==> src/rtl/pc_sequencer_if.sv <==
// Signal bundle between pc_sequencer (master) and the program counter,
// memory port and execute logic it drives (slave).
interface pc_sequencer_if;
  logic        run;
  logic        halt_req;
  logic [11:0] pc_lat;
  logic        skip_cond;
  logic        exec_done;
  logic        mem_ack;
  logic [11:0] mem_rdata;
  logic [11:0] pc_in;
  logic        pc_ld;
  logic        pc_ck;
  logic        pc_latch;
  logic        pc_fetch;
  logic        mem_req;
  logic        mem_we;
  logic [11:0] mem_addr;
  logic [11:0] mem_wdata;
  logic [11:0] ir;
  logic        ir_valid;
  logic        running;

  modport master (
    input  run, halt_req, pc_lat, skip_cond, exec_done, mem_ack, mem_rdata,
    output pc_in, pc_ld, pc_ck, pc_latch, pc_fetch, mem_req, mem_we,
           mem_addr, mem_wdata, ir, ir_valid, running
  );

  modport slave (
    output run, halt_req, pc_lat, skip_cond, exec_done, mem_ack, mem_rdata,
    input  pc_in, pc_ld, pc_ck, pc_latch, pc_fetch, mem_req, mem_we,
           mem_addr, mem_wdata, ir, ir_valid, running
  );
endinterface

==> src/rtl/pc_sequencer.sv <==
// Instruction-cycle sequencer: strobes the program counter, fetches each
// instruction, resolves JMP/JMS/skip locally and hands the rest to execute logic.
module pc_sequencer #(
  parameter int GAP_CYCLES = 1
) (
  input  logic           clk,
  input  logic           reset,
  pc_sequencer_if.master bus
);

  localparam int            GW       = (GAP_CYCLES < 2) ? 1 : $clog2(GAP_CYCLES);
  localparam logic [GW-1:0] GAP_LOAD = GW'(GAP_CYCLES - 1);

  typedef enum logic [3:0] {
    S_IDLE, S_FETCH, S_GAP, S_READ, S_DECODE, S_DEFER,
    S_JMSW, S_JUMP, S_EXEC, S_SKIP, S_NEXT, S_HALT
  } state_t;

  state_t          state, state_nx;
  state_t          gap_ret, gap_ret_nx;
  logic [GW-1:0]   gap_cnt;
  logic [11:0]     ir_q, ea, pc_in_q;
  logic            skip_flag, exec_first;

  logic            fetch_o, ld_o, ck_o, req_o, we_o, ir_valid_o;
  logic [11:0]     addr_o, wdata_o, pc_in_o;

  logic [2:0]      op;
  logic            skip_hit, skip_now;
  logic [11:0]     ea_dir;

  assign op       = ir_q[11:9];
  assign ea_dir   = {ir_q[7] ? bus.pc_lat[11:7] : 5'b0, ir_q[6:0]};
  assign skip_hit = (op == 3'd7) && ir_q[8] && !ir_q[0] && bus.skip_cond;
  // The first EXEC cycle has not registered the flag yet, so use it directly.
  assign skip_now = exec_first ? skip_hit : skip_flag;

  // NOTE: sequential state uses non-blocking assignments so every flop samples
  // pre-edge values regardless of process ordering.
  always_ff @(posedge clk) begin
    if (reset) begin
      state   <= S_IDLE;
      gap_ret <= S_IDLE;
    end else begin
      state   <= state_nx;
      gap_ret <= gap_ret_nx;
    end
  end

  always_ff @(posedge clk) begin
    if (reset) begin
      gap_cnt    <= '0;
      ir_q       <= '0;
      ea         <= '0;
      pc_in_q    <= '0;
      skip_flag  <= 1'b0;
      exec_first <= 1'b0;
    end else begin
      if (fetch_o || ld_o || ck_o)
        gap_cnt <= GAP_LOAD;
      else if (state == S_GAP && gap_cnt != '0)
        gap_cnt <= gap_cnt - GW'(1);
      if (state == S_READ && bus.mem_ack)
        ir_q <= bus.mem_rdata;
      if (state == S_DECODE)
        ea <= ea_dir;
      else if (state == S_DEFER && bus.mem_ack)
        ea <= bus.mem_rdata;
      if (state == S_JUMP)
        pc_in_q <= ea;
      exec_first <= (state == S_DECODE) && (state_nx == S_EXEC);
      if (state == S_EXEC && exec_first)
        skip_flag <= skip_hit;
    end
  end

  // NOTE: every value driven here gets a default first, so no path through the
  // case statement can leave one unassigned and infer a latch.
  always_comb begin
    state_nx   = state;
    gap_ret_nx = gap_ret;
    fetch_o    = 1'b0;
    ld_o       = 1'b0;
    ck_o       = 1'b0;
    req_o      = 1'b0;
    we_o       = 1'b0;
    addr_o     = '0;
    wdata_o    = '0;
    ir_valid_o = 1'b0;
    pc_in_o    = pc_in_q;
    case (state)
      S_IDLE, S_HALT: if (bus.run && !bus.halt_req) state_nx = S_FETCH;
      S_FETCH: begin
        fetch_o    = 1'b1;
        state_nx   = S_GAP;
        gap_ret_nx = S_READ;
      end
      S_GAP: if (gap_cnt == '0) state_nx = gap_ret;
      S_READ: begin
        req_o  = 1'b1;
        addr_o = bus.pc_lat;
        if (bus.mem_ack) state_nx = S_DECODE;
      end
      S_DECODE: begin
        if ((op == 3'd4 || op == 3'd5) && ir_q[8]) state_nx = S_DEFER;
        else if (op == 3'd4)                       state_nx = S_JMSW;
        else if (op == 3'd5)                       state_nx = S_JUMP;
        else                                       state_nx = S_EXEC;
      end
      S_DEFER: begin
        req_o  = 1'b1;
        addr_o = ea;
        if (bus.mem_ack) state_nx = (op == 3'd4) ? S_JMSW : S_JUMP;
      end
      S_JMSW: begin
        req_o   = 1'b1;
        we_o    = 1'b1;
        addr_o  = ea;
        wdata_o = bus.pc_lat + 12'd1;
        if (bus.mem_ack) state_nx = S_JUMP;
      end
      S_JUMP: begin
        ld_o       = 1'b1;
        pc_in_o    = ea;
        state_nx   = S_GAP;
        // JMS lands on EA+1: the subroutine body follows the return-address word.
        gap_ret_nx = (op == 3'd4) ? S_SKIP : S_NEXT;
      end
      S_EXEC: begin
        ir_valid_o = 1'b1;
        if (bus.exec_done) state_nx = skip_now ? S_SKIP : S_NEXT;
      end
      S_SKIP: begin
        ck_o       = 1'b1;
        state_nx   = S_GAP;
        gap_ret_nx = S_NEXT;
      end
      S_NEXT: state_nx = (bus.halt_req || !bus.run) ? S_HALT : S_FETCH;
      default: state_nx = S_IDLE;
    endcase
  end

  assign bus.pc_fetch  = fetch_o;
  assign bus.pc_ld     = ld_o;
  assign bus.pc_ck     = ck_o;
  assign bus.pc_latch  = 1'b0;
  assign bus.pc_in     = pc_in_o;
  assign bus.mem_req   = req_o;
  assign bus.mem_we    = we_o;
  assign bus.mem_addr  = addr_o;
  assign bus.mem_wdata = wdata_o;
  assign bus.ir        = ir_q;
  assign bus.ir_valid  = ir_valid_o;
  assign bus.running   = (state != S_IDLE) && (state != S_HALT);

endmodule

==> src/flat_wrapper.sv <==
// flat-port wrapper written by rule: the top's interface ports become plain ports
module pc_sequencer_flat 
#(
  parameter int GAP_CYCLES = 1
)
  (clk, reset, bus_run, bus_halt_req, bus_pc_lat, bus_skip_cond, bus_exec_done, bus_mem_ack, bus_mem_rdata, bus_pc_in, bus_pc_ld, bus_pc_ck, bus_pc_latch, bus_pc_fetch, bus_mem_req, bus_mem_we, bus_mem_addr, bus_mem_wdata, bus_ir, bus_ir_valid, bus_running);
  pc_sequencer_if bus_i ();
  input  logic clk;
  input  logic reset;
  input wire logic [$bits(bus_i.run)-1:0] bus_run;
  input wire logic [$bits(bus_i.halt_req)-1:0] bus_halt_req;
  input wire logic [$bits(bus_i.pc_lat)-1:0] bus_pc_lat;
  input wire logic [$bits(bus_i.skip_cond)-1:0] bus_skip_cond;
  input wire logic [$bits(bus_i.exec_done)-1:0] bus_exec_done;
  input wire logic [$bits(bus_i.mem_ack)-1:0] bus_mem_ack;
  input wire logic [$bits(bus_i.mem_rdata)-1:0] bus_mem_rdata;
  output wire logic [$bits(bus_i.pc_in)-1:0] bus_pc_in;
  output wire logic [$bits(bus_i.pc_ld)-1:0] bus_pc_ld;
  output wire logic [$bits(bus_i.pc_ck)-1:0] bus_pc_ck;
  output wire logic [$bits(bus_i.pc_latch)-1:0] bus_pc_latch;
  output wire logic [$bits(bus_i.pc_fetch)-1:0] bus_pc_fetch;
  output wire logic [$bits(bus_i.mem_req)-1:0] bus_mem_req;
  output wire logic [$bits(bus_i.mem_we)-1:0] bus_mem_we;
  output wire logic [$bits(bus_i.mem_addr)-1:0] bus_mem_addr;
  output wire logic [$bits(bus_i.mem_wdata)-1:0] bus_mem_wdata;
  output wire logic [$bits(bus_i.ir)-1:0] bus_ir;
  output wire logic [$bits(bus_i.ir_valid)-1:0] bus_ir_valid;
  output wire logic [$bits(bus_i.running)-1:0] bus_running;
  assign bus_i.run = bus_run;
  assign bus_i.halt_req = bus_halt_req;
  assign bus_i.pc_lat = bus_pc_lat;
  assign bus_i.skip_cond = bus_skip_cond;
  assign bus_i.exec_done = bus_exec_done;
  assign bus_i.mem_ack = bus_mem_ack;
  assign bus_i.mem_rdata = bus_mem_rdata;
  assign bus_pc_in = bus_i.pc_in;
  assign bus_pc_ld = bus_i.pc_ld;
  assign bus_pc_ck = bus_i.pc_ck;
  assign bus_pc_latch = bus_i.pc_latch;
  assign bus_pc_fetch = bus_i.pc_fetch;
  assign bus_mem_req = bus_i.mem_req;
  assign bus_mem_we = bus_i.mem_we;
  assign bus_mem_addr = bus_i.mem_addr;
  assign bus_mem_wdata = bus_i.mem_wdata;
  assign bus_ir = bus_i.ir;
  assign bus_ir_valid = bus_i.ir_valid;
  assign bus_running = bus_i.running;
  pc_sequencer #(.GAP_CYCLES(GAP_CYCLES)) u_core (.clk(clk), .reset(reset), .bus(bus_i));
endmodule
==> config.mk <==
export PLATFORM = ihp-sg13g2
export DESIGN_NAME = pc_sequencer_flat
export DESIGN_NICKNAME = d
export VERILOG_FILES = /design/src/rtl/pc_sequencer_if.sv /design/src/rtl/pc_sequencer.sv /design/src/flat_wrapper.sv
export SDC_FILE = /design/constraint.sdc
export NUM_CORES = 1
export LEC_CHECK = 0
export ABC_CLOCK_PERIOD_IN_PS = 4100
export BUFFER_PORTS_ARGS = -buffer_cell sg13g2_buf_4
export CAP_MARGIN = 25
export CORE_MARGIN = 30
export CORE_UTILIZATION = 59
export CTS_BUF_LIST = sg13g2_buf_2
export CTS_CLUSTER_DIAMETER = 30
export DETAILED_ROUTE_END_ITERATION = 16
export PLACE_DENSITY = 0.91
export RECOVER_POWER = 100
export SLEW_MARGIN = 10
export SYNTH_ARGS = -nofsm -noshare
export SYNTH_HDL_FRONTEND = slang
export SYNTH_SLANG_ARGS = --single-unit
==> constraint.sdc <==
create_clock -name clk -period 4.1 [get_ports clk]
set_clock_uncertainty 0.2 [all_clocks]
set_input_delay 0.82 -clock clk [delete_from_list [all_inputs] [get_ports clk]]
set_output_delay 0.82 -clock clk [all_outputs]
set_load 0.05 [all_outputs]
Word level (Yosys, flattened, before mapping)
Index checks and enable logic that the tools add are counted.

Latch bits: 0. ROM bits: 0. Memories: 0. Input bits: 31. Flip-flop bits (word level): 47. RAM bits: 0.

$lt $le $gt $ge: 0. Multiplexer cells: 28. Reduce and logical (&&, ||, !) cells: 27. Multiply operators: 0. Equality and inequality tests: 16. $add $sub $neg: 2. Divide/modulo/power cells: 0. Bitwise operators: 0. Shift operators: 0.

Operator list (count): $mux 12 (4); $mux 4 (10); $pmux 4 s9 (1); $pmux 12 s2 (1); $eq 4x4->1 const B (5); $eq 4x3->1 const B (4); $add 12x1->12 const B (1); $pmux 4 s3 (1); $logic_and 1x1->1 (11); $eq 3x3->1 const B (3); $eq 4x2->1 const B (2); $mux 1 (8); $reduce_or 2->1 (3); $reduce_or 3->1 (2); $mux 5 (1); $eq 4x1->1 const B (1); $logic_not 4->1 (1); $logic_or 1x1->1 (4); $mux 2 (2); $ne 4x4->1 const B (1); $reduce_bool 4->1 (1); $logic_not 1->1 (3); $reduce_bool 3->1 (1); $reduce_bool 2->1 (1); $sub 1x1->1 const B (1).

Longest topological paths before layout
Gate-level depths: netlist (run 1).

Word-level depth: 10. Mapped depth: 9. Depth with buffers taken out: 5.

Least setup slack after synthesis (run 1)
No wires, ideal clock.

Kind: input port to output port. From: in bus_pc_lat[3]. To: out bus_mem_wdata[11]. Path buffers: 0. Path slack: 1.373 ns. Arrival time: 1.707 ns. Stages: 5. Cell sequence: nand4_1 > nor3_1 > nand3_1 > xor2_1 > nor2_1.

Longest elaborated chain between the ends: 2.

Ends and longest elaborated chain: start: declaration (RTL line flat_wrapper.sv:12) `input wire logic [$bits(bus_i.pc_lat)-1:0] bus_pc_lat;`; $add 12x1->12 (RTL line pc_sequencer.sv:119) `wdata_o = bus.pc_lat + 12'd1;`; $mux 12 (RTL line pc_sequencer.sv:91) `case (state)`; end: declaration (RTL line flat_wrapper.sv:25) `output wire logic [$bits(bus_i.mem_wdata)-1:0] bus_mem_wdata;`.

No other way between the ends.

Worst setup path in the final report (run 1)
From: reg u_core.state[1]. To: out bus_mem_addr[8].

Longest elaborated chain between the ends: 3. Elaborated cells on any way between the ends: 5.

Ends and longest elaborated chain: start: declaration (RTL line pc_sequencer.sv:19) `state_t state, state_nx;`; start signal: assignment (RTL line pc_sequencer.sv:45) `state <= state_nx;`; $eq 4x3->1 (RTL line pc_sequencer.sv:91); $reduce_or 2->1 (no source line); $pmux 12 s2 * (RTL line pc_sequencer.sv:91); end: declaration (RTL line flat_wrapper.sv:24) `output wire logic [$bits(bus_i.mem_addr)-1:0] bus_mem_addr;`.

Every way passes the cells marked *; elsewhere a longest branch is shown, timed or not.

==> results of run 1 <==
==> flip-flops by register name (all words and copies together) (netlist names) <==
name	count
u_core.ea	12
u_core.state	4
u_core.gap_cnt	1
u_core.bus.ir	12
u_core.exec_first	1
u_core.gap_ret	3
u_core.skip_flag	1
u_core.pc_in_q	12
==> power groups by stage <==
stage	logic (uW)	clock network, uW	registers (uW)
6_report	55.0	143	605
5_1_grt	59.6	160	603
4_1_cts	55.7	144	605
3_5_place_dp	55.6	0	618
3_3_place_gp	54.3	0	618
2_1_floorplan	26.5	0	617
==> Yosys cell counts <==
| master | count |
|---|---|
| dfrbpq_1 | 46 |
| nand2_1 | 36 |
| nor2_1 | 34 |
| nor2b_1 | 33 |
| a21oi_1 | 22 |
| nor3_1 | 21 |
| inv_1 | 16 |
| a22oi_1 | 15 |
| a221oi_1 | 14 |
| buf_1 | 14 |
| nand3_1 | 8 |
| and2_1 | 7 |
| buf_2 | 7 |
| mux2_1 | 7 |
| mux2_2 | 7 |
| xor2_1 | 7 |
| nand2b_1 | 6 |
| xnor2_1 | 6 |
| nor4_1 | 5 |
| buf_8 | 3 |
| or2_1 | 3 |
| and4_1 | 2 |
| inv_2 | 2 |
| nand3b_1 | 2 |
| nor2_2 | 2 |
| nor2b_2 | 2 |
| o21ai_1 | 2 |
| nand2_2 | 1 |
| nand4_1 | 1 |
| nor4_2 | 1 |
| or3_1 | 1 |
| tiehi | 1 |
| tielo | 1 |
==> cell type report <==
cell class / count / area [um^2]
multi-input cells: 245 / 2450
repair buffers: 111 / 1010
inverters: 18 / 99.8
clock buffers: 9 / 81.6
tie cells: 47 / 341
flip-flops and latches: 46 / 2250
clock inverters: 2 / 10.9
fillers: 410 / 2120
==> layer usage <==
metal,up-vias,wire (um),global-route usage
Metal2,1220,7270,0.194
Metal5,-,0,0
Metal3,47,5300,0.106
Metal1,1411,-,-
Metal4,0,205,0
==> final timing paths <==
| kind | startpoint | end | cells past startpoint |
|---|---|---|---|
| min reg2reg | u_core.gap_cnt | u_core.gap_cnt | 2 |
| max | u_core.state[1] | bus_mem_addr[8] | 6 |
| min | u_core.gap_cnt | u_core.gap_cnt | 2 |
| max reg2reg | u_core.state[1] | u_core.bus.ir[8] | 6 |
==> cell families after synthesis <==
kind of cell	share of synthesized area
other	0.00286
and+or+nand+nor	0.282
DFF	0.444
buffers and inverters	0.0665
AOI/OAI and AO/OA	0.115
muxes	0.0526
xor gates and xnor gates	0.0372
==> worst register-to-register path, stage delays in order, from the launching register on <==
cell	delay, ns
dfrbpq_1	0.27
inv_1	0.15
nor4_1	0.69
and2_1	0.31
buf_1	0.20
nand2_1	0.10
a21oi_1	0.08
==> per-stage QoR <==
step	utilization	cell area (um^2)	setup WS, ns	hold slack (ns)
finish	0.747	6240	1.04	0.116
detailed placement	0.788	6590	1.25	0.100
global route	0.747	6240	0.905	0.140
global placement	0.788	6590	1.31	0.0990
CTS	0.799	6680	1.25	0.119
floorplan	-	5400	1.37	0.0752
==> placed cells by master (no fill, tap or decap), types with 8 or more instances in the layout <==
| cell type | count |
|---|---|
| a21oi_1 | 22 |
| a221oi_1 | 14 |
| a22oi_1 | 15 |
| buf_1 | 83 |
| buf_2 | 9 |
| buf_4 | 28 |
| dfrbpq_1 | 46 |
| inv_1 | 19 |
| nand2_1 | 36 |
| nand3_1 | 8 |
| nor2_1 | 36 |
| nor2b_1 | 34 |
| nor3_1 | 21 |
| tiehi | 46 |
==> summary.txt, run 1 <==
Clock network
  • Htree depth: 3
  • CTS tree: done
  • Post-CTS Repair Setup Buffers: 0
  • Total CTS buffers: 9
  • Clock Path Buffers: 2
  • Resized Gates After CTS: 0
  • Clock latency on the worst-skew pair: 0.26 ns
  • Clock-pin slew of the registers on the worst-case setup and hold paths: 0.07 ns
  • CTS root buf: buf_2
  • Hold buffers post-CTS: 0
  • Num Clock Sinks: 46

Power and ir drop
  • Int Power: 671 uW
  • Logic pwr share: 0.069
  • Switch Pwr: between 100 and 150 uW
  • Seq pwr share: 0.754
  • Sw Ratio: 0.164
  • Clock network power share: 0.178
  • PD cells: roughly 130 nW/um^2
  • Leakage: ~0.16 uW
  • VDD IR max: roughly 1200 uV
  • Design Power: between 800 and 900 uW

Yosys
  • Unique masters post-synth: 33
  • Mapped Area: a little over 5000 um^2
  • Part of the Yosys area used for sequential elements: 0.444
  • Cells after Synth: ~340
  • Mean Syn Cell Area: between 15 and 20 um^2
  • Largest area contributor in the netlist: dfrbpq_1
  • Synth area leaders: dfrbpq_1 44%, nor2b_1 5.9%, nand2_1 5.2%
  • Synthesized flop and latch total: between 40 and 50
  • Synth top area share: 0.444
  • Synth Warn #: 1

Place
  • Dpl cells: around 470
  • Port Buffers: 85
  • Routability cong.: about 0.54
  • Post-DP HPWL: about 11000 um

Floorplan
  • Chip width: 153 um
  • Tapcells: 0
  • Starting Density: 0.607
  • Core ar.: about 8400 um^2
  • Die ar.: approximately 23000 um^2
  • Vert. Die Dim: between 150 and 200 um
  • IO Pins: 87
  • Row cnt: 24

Cells and area
  • Antenna cell count: 0
  • Non-filler cells, final: 478
  • Area Overhead vs Synth: 23.0%
  • Nets: ~510
  • Share of cells above drive strength 1: 0.0983

Worst setup path
  • WP data required: ~3 ns
  • Cell chain of the critical path: inv_1, nor4_1, buf_1, a22oi_1, inv_1, buf_1
  • Crit path max-delay cell type: nor4_1
  • Crit path buf inv count: 4
  • Crit. End Element: output port
  • Cell family with most CP delay: buffers and inverters
  • CP peak stage delay: about 0.69 ns
  • Critical Path Source Type: register
  • Worst-path fanout max: 8
  • Critical Path AT: between 2 and 2.5 ns
  • Setup Crit Path Kind: reg -> out
  • R2R Setup Slk: a little under 2 ns

GRT
  • Overall Global Routing Usage: 0.0724
  • First-pass GRT wire length: approximately 19000 um
  • Vias in the first global route: between 2000 and 3000
  • GRT overflow: 0
  • Initial antenna violation count: 0
  • Largest net degree at the start of global routing: 9

Status
  • Status: complete, no violations

STA
  • Setup TNS: 0 ns
  • Slew Viols, Final: 0
  • RSZ-0062 raised after global routing: no
  • Endpoints failing hold: 0
  • Relative slew slack: 0.673
  • Fin crit share: 0.746
  • Final setup fails: 0
  • Max-fanout violation count: 0
  • Tmin final: a little over 3 ns
  • Worst-Margin Slew: 0.820 ns
  • F_max: 0.327 GHz

Drt
  • Avg WL per Cell: between 20 and 30 um
  • DR vias/cell: approximately 5.6
  • Initial DRC Count: 179
  • DR DRC count: 0
  • Routed Antenna Nets: 0
  • DR vias: about 2700
  • Initial DRT Pass Iterations: 4
  • Total routed wirelength: 12800 um

Min path
  • Hold Path Class: reg -> reg

Run
  • Max-cap violation count: 0
(Power assumes the default switching activity.)
==> inputs of run 2 (changes only) <==
- ABC_CLOCK_PERIOD_IN_PS: 4100 -> 3000
- CORE_UTILIZATION: 59 -> 55
- PLACE_DENSITY: 0.91 -> 0.86
- clock period: 4.1 -> 3 ns (I/O delays scaled with it)
==> run 2 against run 1 <==
Compared with the run above: worst setup slack got worse by 0.64 ns; clock power up 33%; first-iteration DRC count is 42% higher; combinational power rose by 37%; sequential power rose by 37%; non-clock buffer count shrank 2; critical path type unchanged; largest power group unchanged.
==> summary.txt, run 2 (synthesis gave the netlist of run 1 again) <==
Status
  • Status: complete, no violations (unchanged)

Place
  • Cell Area, Placed: 6570 um^2 (was 6590 um^2)
  • Post-DP HPWL: 10500 um (was 10700 um)
  • Port Buffers: 85 (unchanged)
  • Routability cong.: 0.546 (was 0.543)

Cells and area
  • Most frequent cells in the layout: 71 x buf_1, 46 x dfrbpq_1, 46 x tiehi (was 83 x buf_1, 46 x dfrbpq_1, 46 x tiehi)
  • Share of cells above drive strength 1: 0.120 (was 0.0983)
  • Area Overhead vs Synth: 24.3% (was 23.0%)
  • Finished Cell Area: 6310 um^2 (was 6240 um^2)
  • Nets: 507 (was 509)
  • Antenna cell count: 0 (unchanged)
  • Fill cell count: 485 (was 410)
  • Fin util: 0.699 (was 0.747)
  • Commonest non-fill, non-tap cell in the layout: buf_1 (unchanged)
  • Multi-input logic area: 2450 um^2 (about the same)
  • Register area: 2250 um^2 (unchanged)

Clock network
  • CTS root buf: buf_2 (unchanged)
  • Post-CTS Repair Setup Buffers: 0 (unchanged)
  • Total CTS buffers: 9 (unchanged)
  • Hold buffers post-CTS: 0 (unchanged)
  • Clock Path Buffers: 2 (unchanged)
  • Clock latency on the worst-skew pair: 0.26 ns (about the same)
  • Resized Gates After CTS: 0 (unchanged)
  • Htree depth: 3 (unchanged)
  • Clock-pin slew of the registers on the worst-case setup and hold paths: 0.07 ns (about the same)
  • Num Clock Sinks: 46 (unchanged)
  • CTS tree: done (unchanged)

Power and ir drop
  • Sw Ratio: 0.159 (was 0.164)
  • Int Power: 918 uW (was 671 uW)
  • Leakage: 0.192 uW (was 0.159 uW)
  • Logic pwr share: 0.069 (about the same)
  • Design Power: 1090 uW (was 803 uW)
  • Switch Pwr: 174 uW (was 132 uW)
  • VDD IR max: 1470 uV (was 1180 uV)
  • PD cells: 173 nW/um^2 (was 129 nW/um^2)
  • Seq pwr share: 0.757 (was 0.754)
  • Clock network power share: 0.174 (was 0.178)

Drt
  • Routed Antenna Nets: 0 (unchanged)
  • Metal4 WL: 276 um (was 205 um)
  • DR vias: 2665 (was 2678)
  • DR vias/cell: 5.60 (about the same)
  • DR DRC count: 0 (unchanged)
  • Initial DRT Pass Iterations: 4 (unchanged)
  • Total routed wirelength: 12400 um (was 12800 um)
  • Avg WL per Cell: 26.1 um (was 26.7 um)
  • Metal3 wire length: 5280 um (was 5300 um)
  • WL Metal2: 6860 um (was 7270 um)
  • Initial DRC Count: 255 (was 179)

STA
  • Worst-Margin Slew: 0.404 ns (was 0.820 ns)
  • F_max: 0.385 GHz
  • Max-fanout violation count: 0 (unchanged)
  • Fin crit share: 0.866
  • Tmin final: between 2 and 3 ns
  • Hold_ws: 0.123 ns (was 0.116 ns)
  • Relative slew slack: 0.839 (was 0.673)
  • RSZ-0062 raised after global routing: no (unchanged)
  • Final setup fails: 0 (unchanged)
  • Setup TNS: 0 ns (unchanged)
  • Endpoints failing hold: 0 (unchanged)
  • Slew Viols, Final: 0 (unchanged)

GRT
  • Overall Global Routing Usage: 0.0692 (was 0.0724)
  • Largest net degree at the start of global routing: 9 (unchanged)
  • Vias in the first global route: 2787 (was 2699)
  • GRT overflow: 0 (unchanged)
  • Initial antenna violation count: 0 (unchanged)
  • First-pass GRT wire length: 18600 um (was 18800 um)

Worst setup path
  • Reg2reg start: u_core.state[2] (was u_core.state[1])
  • Critical Path AT: 1.80 ns (was 2.04 ns)
  • Worst-path fanout max: 8 (unchanged)
  • Reg2reg end: u_core.pc_in_q[5] (was u_core.bus.ir[8])
  • Setup Crit Path Kind: reg -> out (unchanged)
  • WP data required: 2.20 ns (was 3.08 ns)
  • Reg2reg path depth: 6 (unchanged)
  • Critical Path Source Type: register (unchanged)
  • Cell chain of the critical path: nor2b_2, nand2_1, nor2_1, buf_1, mux2_2, buf_4 (was inv_1, nor4_1, buf_1, a22oi_1, inv_1, buf_1)
  • Crit. End Element: output port (unchanged)
  • CP peak stage delay: 0.32 ns (was 0.69 ns)
  • R2R Setup Slk: 1.18 ns (was 1.97 ns)
  • Crit path max-delay cell type: nor2_1 (was nor4_1)

Floorplan
  • Row cnt: 25 (was 24)
  • IO Pins: 87 (unchanged)
  • Chip width: 156 um (was 153 um)
  • Core ar.: 9030 um^2 (was 8360 um^2)
  • Starting Density: 0.562 (was 0.607)
  • Vert. Die Dim: 156 um (was 153 um)
  • Die ar.: 24300 um^2 (was 23300 um^2)
  • Tapcells: 0 (unchanged)

Min path
  • Hold Path Class: reg -> reg (unchanged)
  • Hold_sp: u_core.bus.ir[2] (was u_core.gap_cnt)
  • Worst hold path depth: 2 (unchanged)
  • Hold EP: u_core.bus.ir[2] (was u_core.gap_cnt)

Run
  • Max-cap violation count: 0 (unchanged)
run 2: changes by cell type in the layout (fill, tap and decap cells not counted):
cell	change
nand2_2	-1
nor4_1	-1
buf_1	-12
buf_4	+10
nand2_1	+1
nor4_2	+1
run 2: how the worst max path moves through the flow:
| stage | startpoint | end | slack, ns |
|---|---|---|---|
| after floorplan | bus_pc_lat[3] | bus_mem_wdata[11] | 0.71 |
| after global placement | bus_pc_lat[3] | bus_mem_wdata[11] | 0.66 |
| after detailed placement | bus_pc_lat[3] | bus_mem_wdata[11] | 0.64 |
| after CTS | u_core.state[2] | bus_pc_in[6] | 0.55 |
| after global routing | u_core.state[2] | bus_pc_in[6] | 0.24 |
| final | u_core.state[2] | bus_pc_in[6] | 0.40 |
run 2: power groups by stage:
stage | logic [uW] | clock network (uW) | registers [uW]
2_1_floorplan | 36.2 | 0 | 844
3_3_place_gp | 74.4 | 0 | 844
3_5_place_dp | 75.5 | 0 | 844
4_1_cts | 75.7 | 194 | 827
5_1_grt | 81.8 | 215 | 825
6_report | 75.4 | 190 | 827
run 2: final cells by class:
cell class,count,area share
repair buffers,109,0.169
multi-input cells,245,0.389
tie cells,47,0.0541
flip-flops and latches,46,0.357
clock inverters,2,0.00173
inverters,18,0.0158
clock buffers,9,0.0129
run 2: per-stage QoR:
stage	setup WS, ns	cells
global placement	0.659	465
global route	0.241	476
floorplan	0.713	380
finish	0.403	476
CTS	0.547	476
detailed placement	0.641	465
run 2: metal layers:
layer / global-route usage / up-vias / part of all wire
Metal5: 0 / - / 0.0020
Metal4: 0.000188 / 3 / 0.022
Metal3: 0.106 / 55 / 0.42
Metal2: 0.179 / 1200 / 0.55
Metal1: - / 1407 / -
run 2: critical path, delay by kind of cell, from the launching register on:
kind                   cells  cell delay (ns)
buffers and inverters      2             0.42
flip-flops                 1             0.28
multiplexers               1             0.24
AND/OR/NAND/NOR            3             0.61
==> inputs of run 3 (changes only) <==
- PLACE_DENSITY: 0.86 -> 0.92
- RECOVER_POWER: 100 -> 50
==> run 3 against run 2 <==
Compared with the run above: first-iteration DRC count is 15% lower; non-clock buffer count up 3; wire length is 1.4% higher; fmax increased by 0.37%; worst setup slack improved by 0.0095 ns; final cell count is 0.63% higher; final area grew 4.3%; critical path type unchanged; largest cell class unchanged; largest power group unchanged.
==> summary.txt, run 3 (synthesis gave the netlist of run 1 again) <==
Drt
  • DR vias: 2676 (was 2665)
  • DR vias/cell: 5.59 (was 5.60)
  • Initial DRT Pass Iterations: 4 (unchanged)
  • Metal3 wire length: 5140 um (was 5280 um)
  • Avg WL per Cell: 26.3 um (was 26.1 um)
  • Total routed wirelength: 12600 um (was 12400 um)
  • Initial DRC Count: 216 (was 255)
  • WL Metal2: 7090 um (was 6860 um)
  • Routed Antenna Nets: 0 (unchanged)
  • DR DRC count: 0 (unchanged)
  • Metal4 WL: 379 um (was 276 um)

GRT
  • First-pass GRT wire length: 18500 um (was 18600 um)
  • Largest net degree at the start of global routing: 9 (unchanged)
  • Initial antenna violation count: 0 (unchanged)
  • Vias in the first global route: 2730 (was 2787)
  • Overall Global Routing Usage: 0.0694 (was 0.0692)
  • GRT overflow: 0 (unchanged)

Min path
  • Worst hold path depth: 2 (unchanged)
  • Hold Path Class: reg -> reg (unchanged)

Worst setup path
  • Crit. End Element: output port (unchanged)
  • Crit path buf inv count: 2 (unchanged)
  • Cell chain of the critical path: nor2b_1, nand2_2, nor2_1, buf_1, mux2_2, buf_4 (was nor2b_2, nand2_1, nor2_1, buf_1, mux2_2, buf_4)
  • Cell family with most CP delay: simple AND/OR/NAND/NOR gates (unchanged)
  • Reg2reg path depth: 6 (unchanged)
  • Setup Crit Path Kind: reg -> out (unchanged)
  • Crit path depth: 6 (unchanged)
  • Critical Path AT: 1.79 ns (was 1.80 ns)
  • CP peak stage delay: 0.33 ns (was 0.32 ns)
  • Worst-path fanout max: 8 (unchanged)
  • WP data required: 2.20 ns (about the same)
  • Crit path max-delay cell type: nor2_1 (unchanged)
  • Critical Path Source Type: register (unchanged)

Clock network
  • Clock latency on the worst-skew pair: 0.26 ns (about the same)
  • Clock Path Buffers: 2 (unchanged)
  • Total CTS buffers: 9 (unchanged)
  • Htree depth: 3 (unchanged)
  • CTS root buf: buf_2 (unchanged)
  • CTS tree: done (unchanged)
  • Num Clock Sinks: 46 (unchanged)
  • Hold buffers post-CTS: 0 (unchanged)
  • Resized Gates After CTS: 0 (unchanged)
  • Clock-pin slew of the registers on the worst-case setup and hold paths: 0.06 ns (was 0.07 ns)
  • Post-CTS Repair Setup Buffers: 0 (unchanged)

STA
  • Relative slew slack: 0.839 (about the same)
  • Tmin final: 2.59 ns (was 2.60 ns)
  • Final setup fails: 0 (unchanged)
  • Endpoints failing hold: 0 (unchanged)
  • RSZ-0062 raised after global routing: no (unchanged)
  • Max-fanout violation count: 0 (unchanged)
  • Slew Viols, Final: 0 (unchanged)
  • Fin crit share: 0.863 (was 0.866)
  • F_max: 0.386 GHz (was 0.385 GHz)
  • Setup TNS: 0 ns (unchanged)
  • Final worst slack: 0.412 ns (was 0.403 ns)
  • Worst-Margin Slew: 0.405 ns (was 0.404 ns)

Floorplan
  • Core ar.: 9030 um^2 (unchanged)
  • Row cnt: 25 (unchanged)
  • Chip width: 156 um (unchanged)
  • Starting Density: 0.562 (unchanged)
  • IO Pins: 87 (unchanged)
  • Die ar.: 24300 um^2 (unchanged)
  • Vert. Die Dim: 156 um (unchanged)
  • Tapcells: 0 (unchanged)

Status
  • Status: complete, no violations (unchanged)

Cells and area
  • Nets: 510 (was 507)
  • Most frequent cells in the layout: 73 x buf_4, 46 x dfrbpq_1, 46 x tiehi (was 71 x buf_1, 46 x dfrbpq_1, 46 x tiehi)
  • Share of cells above drive strength 1: 0.194 (was 0.120)
  • Antenna cell count: 0 (unchanged)
  • Commonest non-fill, non-tap cell in the layout: buf_4 (was buf_1)
  • Area Overhead vs Synth: 29.7% (was 24.3%)

Place
  • Pre-CTS setup slack: 0.610 ns (was 0.641 ns)
  • Post-DP HPWL: 10600 um (was 10500 um)
  • Port Buffers: 85 (unchanged)
  • Routability cong.: 0.563 (was 0.546)

Run
  • Max-cap violation count: 0 (unchanged)

Power and ir drop
  • PD cells: 166 nW/um^2 (was 173 nW/um^2)
  • VDD IR max: 2730 uV (was 1470 uV)
  • Leakage: 0.191 uW (was 0.192 uW)
run 3: cell types whose count changed in the layout (fill, tap and decap cells not counted), sizes merged:
cell and delta:
buf +3
run 3: cell type report:
cell class / count / area (um^2)
clock inverters: 2 / 10.9
flip-flops and latches: 46 / 2250
fillers: 442 / 2450
clock buffers: 9 / 81.6
repair buffers: 112 / 1340
multi-input cells: 245 / 2450
inverters: 18 / 99.8
tie cells: 47 / 341
run 3: metrics by stage:
stage	cell area (um^2)	total power, uW	hold slack, ns	util	instances
after floorplan	5400	880	0.0752	-	380
after global placement	6590	918	0.0972	0.730	468
after detailed placement	6590	920	0.105	0.730	468
after CTS	6690	1100	0.121	0.741	479
after global routing	6580	1120	0.141	0.729	479
final	6580	1090	0.117	0.729	479
run 3: worst paths after layout:
path	start	endpoint	slack, ns
setup / recovery	u_core.state[2]	bus_pc_in[4]	0.41
hold / removal	u_core.gap_cnt	u_core.gap_cnt	0.12
setup reg to reg	u_core.state[2]	u_core.pc_in_q[4]	1.20
hold reg to reg	u_core.gap_cnt	u_core.gap_cnt	0.12
run 3: metal layers:
layer / up-vias / part of all wire / GRT usage
Metal1: 1417 / - / -
Metal2: 1191 / 0.56 / 0.182
Metal3: 68 / 0.41 / 0.102
Metal4: 0 / 0.030 / 0.00263
Metal5: - / 0 / 0
run 3: power by group:
group,internal [uW],switching [uW],total (uW)
clock,61.3,125,186
combinational,33.3,43.9,77.3
sequential,826,2.04,828
total,920,171,1090
run 3: tightest hold or removal path: cells and delay by family (launching register included):
| family | cells | cell delay [ns] |
|---|---|---|
| flip-flops | 1 | 0.21 |
| AO/OA/AOI/OAI | 1 | 0.03 |
| AND/OR/NAND/NOR | 1 | 0.05 |
